[src/rtl/pc_fetch_unit_if.sv]
// Fetch-stage bundle: redirect controls from the datapath and PC/ROM address back out.
// The master side drives the redirect inputs; the fetch unit is the slave.
interface pc_fetch_unit_if;
    logic        stall;
    logic        branch_taken;
    logic [15:0] branch_imm;
    logic        jump;
    logic [25:0] jump_target;
    logic        jr;
    logic [31:0] jr_addr;
    logic [31:0] pc;
    logic [31:0] pc_plus4;
    logic [31:0] Addr;
    logic        fetch_err;
    logic [31:0] fetch_cnt;

    modport master (
        output stall, branch_taken, branch_imm, jump, jump_target, jr, jr_addr,
        input  pc, pc_plus4, Addr, fetch_err, fetch_cnt
    );

    modport slave (
        input  stall, branch_taken, branch_imm, jump, jump_target, jr, jr_addr,
        output pc, pc_plus4, Addr, fetch_err, fetch_cnt
    );
endinterface

[src/rtl/pc_fetch_unit.sv]
// PC register and next-PC select (stall > jr > jump > branch > sequential); one-cycle redirect latency.
// Illegal targets freeze the unit in HALT until reset; stall holds PC, counter and error flag.
module pc_fetch_unit #(
    parameter logic [31:0] RESET_PC   = 32'h0000_0000,
    parameter int unsigned IMEM_WORDS = 1024
) (
    input  logic           clk,
    input  logic           rst_n,
    pc_fetch_unit_if.slave fi
);
    localparam logic [31:0] IMEM_WORDS_W = 32'(IMEM_WORDS);

    typedef enum logic {RUN = 1'b0, HALT = 1'b1} state_t;

    state_t      state_q;
    logic [31:0] pc_q;
    logic [31:0] cnt_q;

    logic [31:0] pc_plus4;
    logic [31:0] br_off;
    logic [31:0] target_d;
    logic [29:0] off_words;
    logic        legal_d;

    always_comb begin
        pc_plus4 = pc_q + 32'd4;
        br_off   = {{14{fi.branch_imm[15]}}, fi.branch_imm, 2'b00};
        target_d = pc_plus4;
        if (fi.jr) begin
            target_d = fi.jr_addr;
        end else if (fi.jump) begin
            target_d = {pc_plus4[31:28], fi.jump_target, 2'b00};
        end else if (fi.branch_taken) begin
            target_d = pc_plus4 + br_off;
        end
    end

    // RESET_PC is word-aligned, so the word offset can be taken on [31:2] directly;
    // misaligned targets are rejected by the low-bit test regardless.
    assign off_words = target_d[31:2] - RESET_PC[31:2];
    assign legal_d   = (target_d[1:0] == 2'b00) && ({2'b00, off_words} < IMEM_WORDS_W);

    always_ff @(posedge clk or negedge rst_n) begin
        if (!rst_n) begin
            state_q <= RUN;
            pc_q    <= RESET_PC;
            cnt_q   <= 32'd0;
        end else if (state_q == RUN && !fi.stall) begin
            if (legal_d) begin
                pc_q  <= target_d;
                cnt_q <= cnt_q + 32'd1;
            end else begin
                state_q <= HALT;
            end
        end
    end

    assign fi.pc        = pc_q;
    assign fi.pc_plus4  = pc_plus4;
    assign fi.Addr      = {2'b00, pc_q[31:2]};
    assign fi.fetch_err = (state_q == HALT);
    assign fi.fetch_cnt = cnt_q;
endmodule
[src/flat_wrapper.sv]
// flat-port wrapper written by rule: the top's interface ports become plain ports
module pc_fetch_unit_flat 
#(
    parameter logic [31:0] RESET_PC   = 32'h0000_0000,
    parameter int unsigned IMEM_WORDS = 1024
)
  (clk, rst_n, fi_stall, fi_branch_taken, fi_branch_imm, fi_jump, fi_jump_target, fi_jr, fi_jr_addr, fi_pc, fi_pc_plus4, fi_Addr, fi_fetch_err, fi_fetch_cnt);
  pc_fetch_unit_if fi_i ();
  input  logic clk;
  input  logic rst_n;
  input wire logic [$bits(fi_i.stall)-1:0] fi_stall;
  input wire logic [$bits(fi_i.branch_taken)-1:0] fi_branch_taken;
  input wire logic [$bits(fi_i.branch_imm)-1:0] fi_branch_imm;
  input wire logic [$bits(fi_i.jump)-1:0] fi_jump;
  input wire logic [$bits(fi_i.jump_target)-1:0] fi_jump_target;
  input wire logic [$bits(fi_i.jr)-1:0] fi_jr;
  input wire logic [$bits(fi_i.jr_addr)-1:0] fi_jr_addr;
  output wire logic [$bits(fi_i.pc)-1:0] fi_pc;
  output wire logic [$bits(fi_i.pc_plus4)-1:0] fi_pc_plus4;
  output wire logic [$bits(fi_i.Addr)-1:0] fi_Addr;
  output wire logic [$bits(fi_i.fetch_err)-1:0] fi_fetch_err;
  output wire logic [$bits(fi_i.fetch_cnt)-1:0] fi_fetch_cnt;
  assign fi_i.stall = fi_stall;
  assign fi_i.branch_taken = fi_branch_taken;
  assign fi_i.branch_imm = fi_branch_imm;
  assign fi_i.jump = fi_jump;
  assign fi_i.jump_target = fi_jump_target;
  assign fi_i.jr = fi_jr;
  assign fi_i.jr_addr = fi_jr_addr;
  assign fi_pc = fi_i.pc;
  assign fi_pc_plus4 = fi_i.pc_plus4;
  assign fi_Addr = fi_i.Addr;
  assign fi_fetch_err = fi_i.fetch_err;
  assign fi_fetch_cnt = fi_i.fetch_cnt;
  pc_fetch_unit #(.RESET_PC(RESET_PC), .IMEM_WORDS(IMEM_WORDS)) u_core (.clk(clk), .rst_n(rst_n), .fi(fi_i));
endmodule
[config.mk]
export PLATFORM = ihp-sg13g2
export DESIGN_NAME = pc_fetch_unit_flat
export DESIGN_NICKNAME = d
export VERILOG_FILES = /design/src/rtl/pc_fetch_unit_if.sv /design/src/rtl/pc_fetch_unit.sv /design/src/flat_wrapper.sv
export SDC_FILE = /design/constraint.sdc
export NUM_CORES = 1
export LEC_CHECK = 0
export ABC_AREA = 1
export BUFFER_PORTS_ARGS = -buffer_cell sg13g2_buf_2
export CAP_MARGIN = 20
export CORE_AREA = 22 22 173 176
export DETAILED_ROUTE_END_ITERATION = 10
export DIE_AREA = 0 0 195 198
export PLACE_DENSITY_LB_ADDON = 0.3
export SETUP_SLACK_MARGIN = 0.5
export SYNTH_ARGS = -nofsm -noshare
export SYNTH_HDL_FRONTEND = slang
export SYNTH_SLANG_ARGS = --single-unit
export TNS_END_PERCENT = 100
[constraint.sdc]
create_clock -name clk -period 3.6 [get_ports clk]
set_clock_uncertainty 0.15 [all_clocks]
set_input_delay 0.9 -clock clk [delete_from_list [all_inputs] [get_ports clk]]
set_output_delay 0.9 -clock clk [all_outputs]
set_load 0.02 [all_outputs]
== Word-level counts from Yosys, hierarchy flattened ==
Cells that the tools add are included.

* Order comparisons: 1
* Bitwise operators: 2
* Multiplexer cells: 3
* Reduce and logical (&&, ||, !) cells: 6
* Add/sub/neg operators: 3

{| class="wikitable"
|+ Operators by type and width
! kind !! count
|-
| 32-bit 2-to-1 mux || 3
|-
| 32-bit by 1-bit adder with 32-bit output (second input constant) || 1
|-
| 32-bit by 3-bit adder with 32-bit output (second input constant) || 1
|-
| 32-bit adder || 1
|-
| 30-bit by 11-bit less-than comparator with 1-bit output (second input constant) || 1
|-
| 2-bit AND reduction || 2
|-
| 1-bit logical AND || 2
|-
| 2-bit logical NOT || 1
|-
| 1-bit inverter || 2
|-
| 1-bit logical NOT || 1
|}

* Input port bits: 80
* Flip-flop bits (word level): 65
* Logic and storage cells: 18
* Output and inout port bits: 129

== Longest topological paths before layout ==
Gate-level depths: netlist of run 1.

* Word-level depth: 9
* Gate-level depth with buffers: 40
* Gate-level depth less buffers: 36

== Worst setup path after synthesis of run 1 ==
OpenSTA, ideal clock, no wires.

* Kind: flip-flop to flip-flop
* Start point: register u_core.pc_q[2] (netlist: u_core.fi.pc[2])
* End point: register u_core.pc_q[3] (netlist: u_core.fi.pc[3])
* Setup slack: -0.242 ns
* Arrival: 3.572 ns
* Setup time: 0.120 ns
* Period minus slack after synthesis: 3.842 ns
* Path buffers: 4
* Required time: 3.330 ns
* Stages on the path, launching flop included: 40
* Cells stage by stage: dfrbpq_1 buf_8 nand2_2 nor2_2 nand3_1 nor2_2 nand4_1 nor2b_2 nand2_2 nor2_2 nand2_2 nor2_2 nand3_1 nor2_2 nand2_2 nor2_2 nand3_1 nor2_2 (+4 left out) nand2_1 xnor2_1 inv_1 nand2_1 nand2_1 nor2_1 nand2_1 nand2_1 nand2_1 nand3_1 a21oi_1 nor3_2 buf_8 nand3_1 buf_8 buf_16 nand2_2 nand2_1

* Longest elaborated chain between the ends: 8

{| class="wikitable"
|+ Ends and longest elaborated chain
! element !! line !! text
|-
| from (decl) || pc_fetch_unit.sv:16 || <nowiki>logic [31:0] pc_q;</nowiki>
|-
| from (signal assigned) || pc_fetch_unit.sv:50 || <nowiki>pc_q <= target_d;</nowiki>
|-
| 32-bit by 3-bit adder with 32-bit output (*) || pc_fetch_unit.sv:26 || <nowiki>pc_plus4 = pc_q + 32'd4;</nowiki>
|-
| net fi_pc_plus4[29] || flat_wrapper.sv:19 || <nowiki>output wire logic [$bits(fi_i.pc_plus4)-1:0] fi_pc_plus4;</nowiki>
|-
| 32-bit adder || pc_fetch_unit.sv:34 || <nowiki>target_d = pc_plus4 + br_off;</nowiki>
|-
| 32-bit 2-to-1 mux || pc_fetch_unit.sv:33 || <nowiki>end else if (fi.branch_taken) begin</nowiki>
|-
| 32-bit 2-to-1 mux (*) || pc_fetch_unit.sv:31 || <nowiki>end else if (fi.jump) begin</nowiki>
|-
| 32-bit 2-to-1 mux (*) || pc_fetch_unit.sv:29 || <nowiki>if (fi.jr) begin</nowiki>
|-
| 30-bit by 11-bit less-than comparator with 1-bit output (*) || pc_fetch_unit.sv:41 || <nowiki>assign legal_d = (target_d[1:0] == 2'b00) && ({2'b00, off_words} < IMEM_WORDS_W);</nowiki>
|-
| 1-bit logical AND (*) || pc_fetch_unit.sv:41 ||
|-
| 2-bit AND reduction (no line) (*) || n/a ||
|}

The timed path passes the listed nets; every way through them passes the cells marked *.
A chain may end at the register's enable or synchronous reset.

== Worst setup path in the final report of run 1 ==
* Start point: input fi_branch_imm[2]
* End point: register u_core.pc_q[6] (netlist: u_core.fi.pc[6])

* Longest elaborated chain between the ends: 7

{| class="wikitable"
|+ Ends and longest elaborated chain
! element !! line !! text
|-
| from (decl) || flat_wrapper.sv:13 || <nowiki>input wire logic [$bits(fi_i.branch_imm)-1:0] fi_branch_imm;</nowiki>
|-
| 32-bit adder (*) || pc_fetch_unit.sv:34 ||
|-
| 32-bit 2-to-1 mux (*) || pc_fetch_unit.sv:33 ||
|-
| 32-bit 2-to-1 mux (*) || pc_fetch_unit.sv:31 ||
|-
| 32-bit 2-to-1 mux (*) || pc_fetch_unit.sv:29 ||
|-
| 30-bit by 11-bit less-than comparator with 1-bit output || pc_fetch_unit.sv:41 ||
|-
| 1-bit logical AND || pc_fetch_unit.sv:41 ||
|-
| 2-bit AND reduction (no line) || n/a ||
|}

Mark *: on every way between the ends. The rest lies on a longest branch, timed or not.

==> metrics.cfg, run 1 <==
[outcome]
violations = fanout limit, setup timing
status = finished with violations

[run]
drv_cap = 0

[worst_setup_path]
arrival_ps = 4090
criticalPathCategory = input pin to register
crit_top_cell = buf_1
crit_required_ps = 3630
endpoint_kind = register
slowest_delay_ps = 120
cp-start-kind = input pin
crit_path_top_delay_cell = o21ai_1
worstPathMaxFanout = 2

[cts]
clk_latency_ps = 300
clockBufferDepth = 2
cts_root_buf = buf_8
cts_made_buffers = 17
cts_tree = done
cts_sinks = 65
cts.hold.buffers_added = 0
cts.clk_slew.worst_paths_ps = 30
cts_htree_levels = 4

[yosys]
syn_area_per_cell_sq_um = 12.0
netlist.area_leader.share = 0.291
ys_top_cells_by_area = dfrbpq_1 (29%), nand2_1 (12%), xnor2_1 (7.2%)
syn_area_sq_mm = 0.0110
ys_seq_area_frac = 0.291
synth_cells = 912
yosys_warnings = 1
synth-seq-cells = 65
ys_types = 29
synth.largest_area_cell = dfrbpq_1

[die]
die_area_sq_mm = 0.0386
initial_core_util = 0.481
tap-cell-count = 0
die_w_microns = 195
die_h_microns = 198
io_pins = 209
rows = 40
coreArea_sq_mm = 0.0228

[routing]
antenna_left = 0
drc = 0
drtPass1Iterations = 4
vias_per_cell = 5.39
vias = 7673
finalWirelength_microns = 33400
wl_per_cell_microns = 23.5
dr.first_iter.drc_count = 464

[timing]
fin_ws_ps = -459
rsz0062_at_grt = yes
fmaxAchievable_mhz = 246
slew_headroom = 0.882
final-setup-viol-count = 73
fin_hold_ws_ps = 151
worst_slew_pin_slew_ps = 296
finalHoldViolations = 0
drv_fanout = 1
drv_slew = 0
layout_min_cycle_time_ps = 4060
post-route-period-util = 1.13

[place]
gp_congestion = 0.601
hpwl_microns = 24300
port-buffer-count = 206
placed_area_sq_mm = 0.0139

[finish]
nets = 1490
synthToLayoutAreaGrowth_pct = 51.4
num-fill-cells = 1096
antenna_cells = 0
post-route-util = 0.728
fin_area_sq_mm = 0.0166
drive_gt1_frac = 0.330

[grt]
grt_util_all_layers = 0.110
antenna_found_initial = 0
grt_pass1_wl_microns = 49500
overflow = 0
grt_pass1_vias = 7463
grt_max_degree = 17

[pwr]
irDropWorstVdd_mv = 6.06
p_per_area_mw_per_mm2 = 129
p_leak_uw = 0.524
p_total_uw = 2140

[worst_hold_path]
hold_path_class = register to register

[worst max-delay path, delay by kind of cell]
kind                   cells  cell delay, ps
AOI/OAI and AO/OA          1             120
buffers and inverters     38            2510
and+or+nand+nor            9             560
[report_power, final]
part           switching [uW]  total (uW)  internal (uW)
Sequential              0.475         947            946
Clock                     294         971            677
Combinational             125         223           97.9
[repair_timing]
action,in CTS,in global routing
pin swaps,29,36
setup endpoints to repair,78,82
setup buffers,103,24
gates resized for setup,82,75
[kinds of logic after synthesis]
family | Yosys count | share of synthesized area
flip-flops | 65 | 0.291
XOR/XNOR | 71 | 0.0940
AO/OA/AOI/OAI | 103 | 0.0900
other | 1 | 0.000662
buffers and inverters | 181 | 0.132
AND/OR/NAND/NOR | 491 | 0.393
[layer usage]
layer   global-route usage  vias up  routed length, microns
Metal1                   -     3953                       -
Metal2               0.285     3450                   17900
Metal3               0.165      267                   13600
Metal4             0.00814        3                    1890
Metal5                   0        -                      12
[registers in the layout, summed over array words and instances, names as in the netlist]
signal,count
u_core.fi.fetch_err,1
u_core.fi.pc,32
u_core.fi.fetch_cnt,32
[final cells by class]
| type | count | area [sq um] | share of cell area |
|---|---|---|---|
| Tie cell | 2 | 14.5 | 0.000875 |
| Clock buffer | 17 | 749 | 0.0451 |
| Timing Repair Buffer | 554 | 5320 | 0.321 |
| Inverter | 105 | 613 | 0.0369 |
| Multi-Input combinational cell | 665 | 6630 | 0.399 |
| Clock inverter | 15 | 81.6 | 0.00492 |
| Sequential cell | 65 | 3190 | 0.192 |
[cells in the mapped netlist, drive strengths merged]
cell    number
a21oi       55
a221oi       4
a22oi       17
and2         5
buf         76
dfrbpq      65
inv        105
nand2      231
nand2b      16
nand3       51
nand3b       5
nand4       48
nor2        95
nor2b       27
nor3        12
nor4         1
o21ai       27
tielo        1
xnor2       54
xor2        17
[worst paths after layout]
kind	from	to	slack, ps	cells past startpoint
max	fi_branch_imm[2]	u_core.fi.pc[6]	-460	48
min	u_core.fi.fetch_cnt[24]	u_core.fi.fetch_cnt[24]	150	2
max reg2reg	u_core.fi.pc[2]	u_core.fi.pc[6]	-360	50
min reg2reg	u_core.fi.fetch_cnt[24]	u_core.fi.fetch_cnt[24]	150	2
max in group asynchronous	rst_n	u_core.fi.pc[12]	1840	4
min in group asynchronous	rst_n	u_core.fi.fetch_cnt[16]	700	1
[cells in the final DEF, fill, tap and decap left out, types with 21 or more instances in the layout]
master    count
nand2_1     122
buf_1       278
buf_16       23
dfrbpq_1     63
nand3_1      51
o21ai_1      27
nand4_1      48
nor2b_1      21
a21oi_1      49
nor2_2       39
nor2_1       56
buf_8        38
xnor2_1      54
inv_1       112
nand2_2     109
buf_2       230
[stage by stage]
stage	setup WS (ps)	std cells	TNS, ps
3_3_place_gp	-541	1264	-33560
2_1_floorplan	-158	913	-9390
3_5_place_dp	-642	1264	-39350
4_1_cts	-247	1399	-13950
5_1_grt	-723	1423	-49080
6_report	-459	1423	-21830
No activity file was read; power rests on OpenSTA's default activity.
==> run 2: changes to the inputs <==
--- a/config.mk
+++ b/config.mk
@@ -8,9 +8,9 @@
 export ABC_AREA = 1
 export BUFFER_PORTS_ARGS = -buffer_cell sg13g2_buf_2
 export CAP_MARGIN = 20
-export CORE_AREA = 22 22 173 176
+export CORE_AREA = 18 18 161 164
 export DETAILED_ROUTE_END_ITERATION = 10
-export DIE_AREA = 0 0 195 198
+export DIE_AREA = 0 0 179 182
 export PLACE_DENSITY_LB_ADDON = 0.3
 export SETUP_SLACK_MARGIN = 0.5
 export SYNTH_ARGS = -nofsm -noshare
==> constraint.sdc (replaced) <==
create_clock -name clk -period 4.55 [get_ports clk]
set_clock_uncertainty 0.15 [all_clocks]
set_input_delay 1.1375 -clock clk [delete_from_list [all_inputs] [get_ports clk]]
set_output_delay 1.1375 -clock clk [all_outputs]
set_load 0.02 [all_outputs]
==> run 2 against run 1 <==
The flow still finishes with violations (fanout limit, setup timing). Non-clock buffer count decreased by 75. Sequential cell count unchanged. Routed wire length decreased by 1.5%. Global-route usage increased by 0.76 points. Die area decreased by 16%. Combinational power decreased by 30%. Clock power decreased by 21%. Final cell count decreased by 5.3%. Clock-buffer cell count unchanged. Critical path depth increased by 11. Sequential share of layout area increased by 1.1 points. Setup slack improved by 410 ps. Largest power group unchanged.
==> metrics.cfg, run 2 (synthesis results as in run 1) <==
[die]
rows = 38  ; -5.0%
io_pins = 209  ; unchanged
die_h_microns = 182  ; -8.1%
tap-cell-count = 0  ; unchanged
die_area_sq_mm = 0.0326  ; -16%
coreArea_sq_mm = 0.0205  ; -10%
die_w_microns = 179  ; -8.2%
initial_core_util = 0.535  ; +0.0543

[place]
gp_congestion = 0.515  ; -14%
hpwl_microns = 21400  ; -12%
dp_cells = 1110  ; -12%
port-buffer-count = 206  ; unchanged

[worst_hold_path]
hold_path_class = register to register
min_to = u_core.fi.fetch_err
min-delay-start = u_core.fi.fetch_err
whs_path_depth = 1  ; -1

[timing]
drv_fanout = 1  ; unchanged
finalHoldViolations = 0  ; unchanged
fmaxAchievable_mhz = 218
layout_min_cycle_time_ps = 4600
slew_headroom = 0.783  ; -0.0985
drv_slew = 0  ; unchanged
fin_ws_ps = -46.3  ; +412 ps
rsz0062_at_grt = yes
final-setup-viol-count = 1  ; -99%
post-route-period-util = 1.01
fin_hold_ws_ps = 148  ; -3.26 ps
worst_slew_pin_slew_ps = 543  ; +247 ps

[cts]
cts.clk_slew.worst_paths_ps = 30  ; about the same
cts_root_buf = buf_8
cts_made_buffers = 17  ; unchanged
clockBufferDepth = 2  ; unchanged
cts.hold.buffers_added = 0  ; unchanged
cts_sinks = 65  ; unchanged
clk_latency_ps = 290  ; about the same
cts_tree = done
cts_htree_levels = 4  ; unchanged

[grt]
antenna_found_initial = 0  ; unchanged
grt_util_all_layers = 0.118  ; +0.00756
grt_pass1_wl_microns = 45300  ; -8.6%
grt_pass1_vias = 7020  ; -5.9%
overflow = 0  ; unchanged
grt_max_degree = 17  ; unchanged

[routing]
dr.first_iter.drc_count = 630  ; +36%
antenna_left = 0  ; unchanged
vias = 7730  ; +0.74%
wl_per_cell_microns = 24.4  ; +3.9%
drtPass1Iterations = 5  ; +1
finalWirelength_microns = 32900  ; -1.5%
vias_per_cell = 5.73  ; +6.3%
drc = 0  ; unchanged

[finish]
num-fill-cells = 883  ; -19%
drive_gt1_frac = 0.314  ; -0.0165
antenna_cells = 0  ; unchanged
final_cell_mix = buf_1 (224), buf_2 (222), nand2_1 (144)
synthToLayoutAreaGrowth_pct = 43.7
multi_input_comb_area_sq_mm = 0.00652  ; -1.6%
layout_commonest_cell = buf_1
register_area_sq_mm = 0.00319  ; +0.11%
finalNonFillerCells = 1348  ; -5.3%
nets = 1415  ; -5.0%

[worst_setup_path]
cp-start-kind = register
reg2reg_slack_ps = -50  ; +310 ps
r2r-start = u_core.fi.pc[3]
crit_required_ps = 4570  ; +940 ps
worstReg2RegEnd = u_core.fi.pc[6]
criticalPathCategory = register to register
crit_path_top_delay_cell = dfrbpq_2
worstPathMaxFanout = 3  ; +1
arrival_ps = 4620  ; +530 ps
slowest_delay_ps = 190  ; +70 ps
endpoint_kind = register
crit_top_cell = buf_1
worstRegToRegCells = 59  ; +18%

[run]
drv_cap = 0  ; unchanged

[pwr]
irDropWorstVdd_mv = 4.62  ; -24%
p_leak_uw = 0.431  ; -18%
p_per_area_mw_per_mm2 = 106  ; -18%

[outcome]
violations = fanout limit, setup timing
status = finished with violations

## run 2: changes by cell type in the layout (fill, tap and decap cells not counted), sizes merged
cell / delta
buf: -75
## run 2: final cells by class
type,instances,share of cell area
tie,2,0.000921
multi-input combinational,665,0.414
clock inverter,15,0.00518
clock buffer,17,0.0476
timing repair buffer,479,0.292
inverter,105,0.0379
sequential,65,0.203
## run 2: where the power goes
part | internal, uW | total, uW | switching (uW)
registers | 749 | 749 | 0.316
logic | 62.3 | 157 | 94.7
clock network | 535 | 767 | 232
total | 1350 | 1670 | 327
## run 2: repair_timing
action                                  CTS  global route
setup buffers                           121            85
gates resized for setup                  38           105
pin swaps                                24            55
endpoints found under the setup margin   72            72
## run 2: per-stage QoR
| stage | cell area [sq um] | setup TNS (ps) | power [uW] | util | setup slack, ps |
|---|---|---|---|---|---|
| floorplan | 11000 | 0 | 837 | - | 571 |
| global placement | 12500 | 0 | 890 | 0.613 | 64.5 |
| detailed placement | 12500 | 0 | 891 | 0.613 | 14.9 |
| CTS | 14400 | 0 | 1670 | 0.705 | 468 |
| global route | 15800 | -19630 | 1720 | 0.769 | -352 |
| finish | 15800 | -46.3 | 1670 | 0.769 | -46.3 |
## run 2: metal layers
layer   wire, microns  vias to the layer above  GRT usage
Metal1              -                     3802          -
Metal2          17100                     3462      0.298
Metal3          13200                      462      0.179
Metal4           2590                        4    0.00677
Metal5             19                        -          0
## run 2: worst max path at each step
| stage | start | to | slack [ps] | cells after the start |
|---|---|---|---|---|
| final | u_core.fi.pc[3] | u_core.fi.pc[6] | -50 | 59 |
| after global routing | u_core.fi.pc[2] | u_core.fi.fetch_cnt[25] | -350 | 48 |
| after CTS | u_core.fi.pc[3] | fi_pc_plus4[31] | 470 | 26 |
| after detailed placement | fi_branch_imm[2] | u_core.fi.fetch_cnt[1] | 10 | 35 |
| after global placement | fi_branch_imm[2] | u_core.fi.fetch_cnt[5] | 60 | 36 |
| after floorplan | fi_branch_imm[0] | u_core.fi.pc[3] | 570 | 37 |
## run 2: critical path: cells and delay by family, from the launching register on
family / cells / cell delay (ps)
AOI/OAI and AO/OA: 1 / 70
and+or+nand+nor: 11 / 830
DFF: 1 / 190
buffers and inverters: 47 / 3240
==> run 3: changes to the inputs <==
--- a/config.mk
+++ b/config.mk
@@ -8,10 +8,12 @@
 export ABC_AREA = 1
 export BUFFER_PORTS_ARGS = -buffer_cell sg13g2_buf_2
 export CAP_MARGIN = 20
-export CORE_AREA = 18 18 161 164
+export CELL_PAD_IN_SITES_DETAIL_PLACEMENT = 0
+export CELL_PAD_IN_SITES_GLOBAL_PLACEMENT = 1
+export CORE_AREA = 18 18 185 188
 export DETAILED_ROUTE_END_ITERATION = 10
-export DIE_AREA = 0 0 179 182
-export PLACE_DENSITY_LB_ADDON = 0.3
+export DIE_AREA = 0 0 203 206
+export PLACE_DENSITY_LB_ADDON = 0.1
 export SETUP_SLACK_MARGIN = 0.5
 export SYNTH_ARGS = -nofsm -noshare
 export SYNTH_HDL_FRONTEND = slang
==> run 3 against run 2 <==
The run ends with fanout limit unresolved. Worst hold slack got worse by 0.63 ps. Clock power rose by 0.9%. Final cell count is 2.9% lower. Critical path type unchanged. Largest power group unchanged.
==> metrics.cfg, run 3 (synthesis results as in run 1) <==
[die]
rows = 44  ; +16%
coreArea_sq_mm = 0.0277  ; +35%
die_h_microns = 206  ; +13%
io_pins = 209  ; unchanged
die_area_sq_mm = 0.0418  ; +28%
tap-cell-count = 0  ; unchanged
initial_core_util = 0.396  ; -0.140
die_w_microns = 203  ; +13%

[grt]
grt_max_degree = 17  ; unchanged
overflow = 0  ; unchanged
antenna_found_initial = 0  ; unchanged
grt_pass1_vias = 6973  ; -0.67%
grt_util_all_layers = 0.0962  ; -0.0218
grt_pass1_wl_microns = 46200  ; +2.0%

[finish]
finalNonFillerCells = 1309  ; -2.9%
nets = 1376  ; -2.8%
synthToLayoutAreaGrowth_pct = 37.9
fin_area_sq_mm = 0.0151  ; -4.0%
antenna_cells = 0  ; unchanged
drive_gt1_frac = 0.306  ; -0.00822
final_cell_mix = buf_2 (230), buf_1 (184), nand2_1 (159)
num-fill-cells = 1715  ; +94%
layout_commonest_cell = buf_2

[worst_hold_path]
min_to = u_core.fi.fetch_cnt[11]
hold_path_class = register to register
whs_path_depth = 2  ; +1
min-delay-start = u_core.fi.fetch_cnt[11]

[pwr]
pwr-share-seq = 0.448  ; about the same
p_leak_uw = 0.868  ; +100%
p_per_area_mw_per_mm2 = 111  ; +4.0%
pwr-share-comb = 0.088  ; -0.006
irDropWorstVdd_mv = 9.26  ; +100%
internal_power_uw = 1340  ; -0.16%
switching_power_uw = 326  ; -0.19%
swShare = 0.195  ; about the same
power.share.clock = 0.463  ; +0.005
p_total_uw = 1670  ; -0.14%

[timing]
setup_tns_ps = 0  ; +46.3 ps
post-route-period-util = 0.944  ; -0.0662
drv_slew = 0  ; unchanged
slew_headroom = 0.786  ; +0.00297
drv_fanout = 1  ; unchanged
layout_min_cycle_time_ps = 4300  ; -301 ps
finalHoldViolations = 0  ; unchanged
worst_slew_pin_slew_ps = 536  ; -7.44 ps
fin_hold_ws_ps = 147  ; -0.631 ps
fmaxAchievable_mhz = 233  ; +7.0%
final-setup-viol-count = 0  ; -1
rsz0062_at_grt = yes

[routing]
drc = 0  ; unchanged
dr.first_iter.drc_count = 371  ; -41%
drtPass1Iterations = 4  ; -1
wl_per_cell_microns = 23.6  ; -3.3%
antenna_left = 0  ; unchanged
finalWirelength_microns = 30900  ; -6.1%
vias_per_cell = 5.29  ; -7.8%
vias = 6924  ; -10%
metal4_length_microns = 764  ; -70%
dr_wl_metal3_microns = 13900  ; +5.5%
wl_metal2_microns = 16200  ; -5.2%

[outcome]
violations = fanout limit
status = finished with violations

[cts]
cts_root_buf = buf_8
cts_made_buffers = 17  ; unchanged
cts_sinks = 65  ; unchanged
cts_htree_levels = 4  ; unchanged
cts.clk_slew.worst_paths_ps = 30  ; about the same
cts.hold.buffers_added = 0  ; unchanged
cts_tree = done
clk_latency_ps = 300  ; about the same
clockBufferDepth = 2  ; unchanged

[run]
drv_cap = 0  ; unchanged

[place]
dp_cells = 1117  ; +0.63%
gp_congestion = 0.573  ; +11%
hpwl_microns = 23500  ; +9.7%
placed_area_sq_mm = 0.0126  ; +0.64%
port-buffer-count = 206  ; unchanged

[worst_setup_path]
r2r-start = u_core.fi.pc[2]
worstReg2RegEnd = u_core.fi.pc[14]
arrival_ps = 4320  ; -300 ps
criticalPathCategory = register to register
crit_top_cell = buf_1
worstRegToRegCells = 47  ; -20%
startpoint = u_core.fi.pc[2]
reg2reg_slack_ps = 250  ; +300 ps
endpoint_kind = register
cp-start-kind = register
slowest_delay_ps = 190  ; about the same
crit_required_ps = 4570  ; about the same
crit_path_top_delay_cell = dfrbpq_2
worstPathMaxFanout = 8  ; +5

-- run 3: changes by cell type in the layout (fill, tap and decap cells not counted), sizes merged --
cell	change
buf	-39
-- run 3: timing repair --
item	in CTS	in global routing
pin swaps	21	27
setup buffers	113	47
setup endpoints to repair	71	74
gates resized for setup	42	54
gates cloned	0	0
-- run 3: worst max-delay path: cells and delay by family (launching register included) --
family                 cells  cell delay [ps]
AND/OR/NAND/NOR           32             2700
flip-flops                 1              190
buffers and inverters     15             1110
-- run 3: cell type report --
cell class,count,area (sq um),area share
timing repair buffer,440,4060,0.268
multi-input combinational,665,6440,0.426
clock buffer,17,749,0.0496
inverter,105,593,0.0392
sequential,65,3190,0.211
tie,2,14.5,0.000960
clock inverter,15,81.6,0.00540
-- run 3: power by group through the flow --
stage	registers (uW)	logic [uW]	clock network (uW)
2_1_floorplan	756	80.2	0
5_1_grt	749	164	818
4_1_cts	749	144	788
6_report	749	148	774
3_5_place_dp	756	140	0
3_3_place_gp	756	141	0
-- run 3: how the worst max path moves through the flow --
stage | slack, ps | end
final | 250 | u_core.fi.pc[14]
after global placement | -40 | u_core.fi.pc[21]
after CTS | 360 | fi_pc_plus4[31]
after global routing | -210 | u_core.fi.fetch_cnt[0]
after floorplan | 570 | u_core.fi.pc[3]
after detailed placement | -70 | u_core.fi.fetch_cnt[19]
-- run 3: per-layer routing --
metal,global-route usage,share of wire,vias up
Metal5,0,0,-
Metal4,0.000216,0.025,0
Metal3,0.160,0.45,120
Metal2,0.234,0.52,3088
Metal1,-,-,3716
-- run 3: stage by stage --
stage,setup slack [ps],util
after floorplan,571,-
after global placement,-40.2,0.456
after detailed placement,-74.0,0.456
after CTS,362,0.526
after global routing,-207,0.546
final,255,0.546
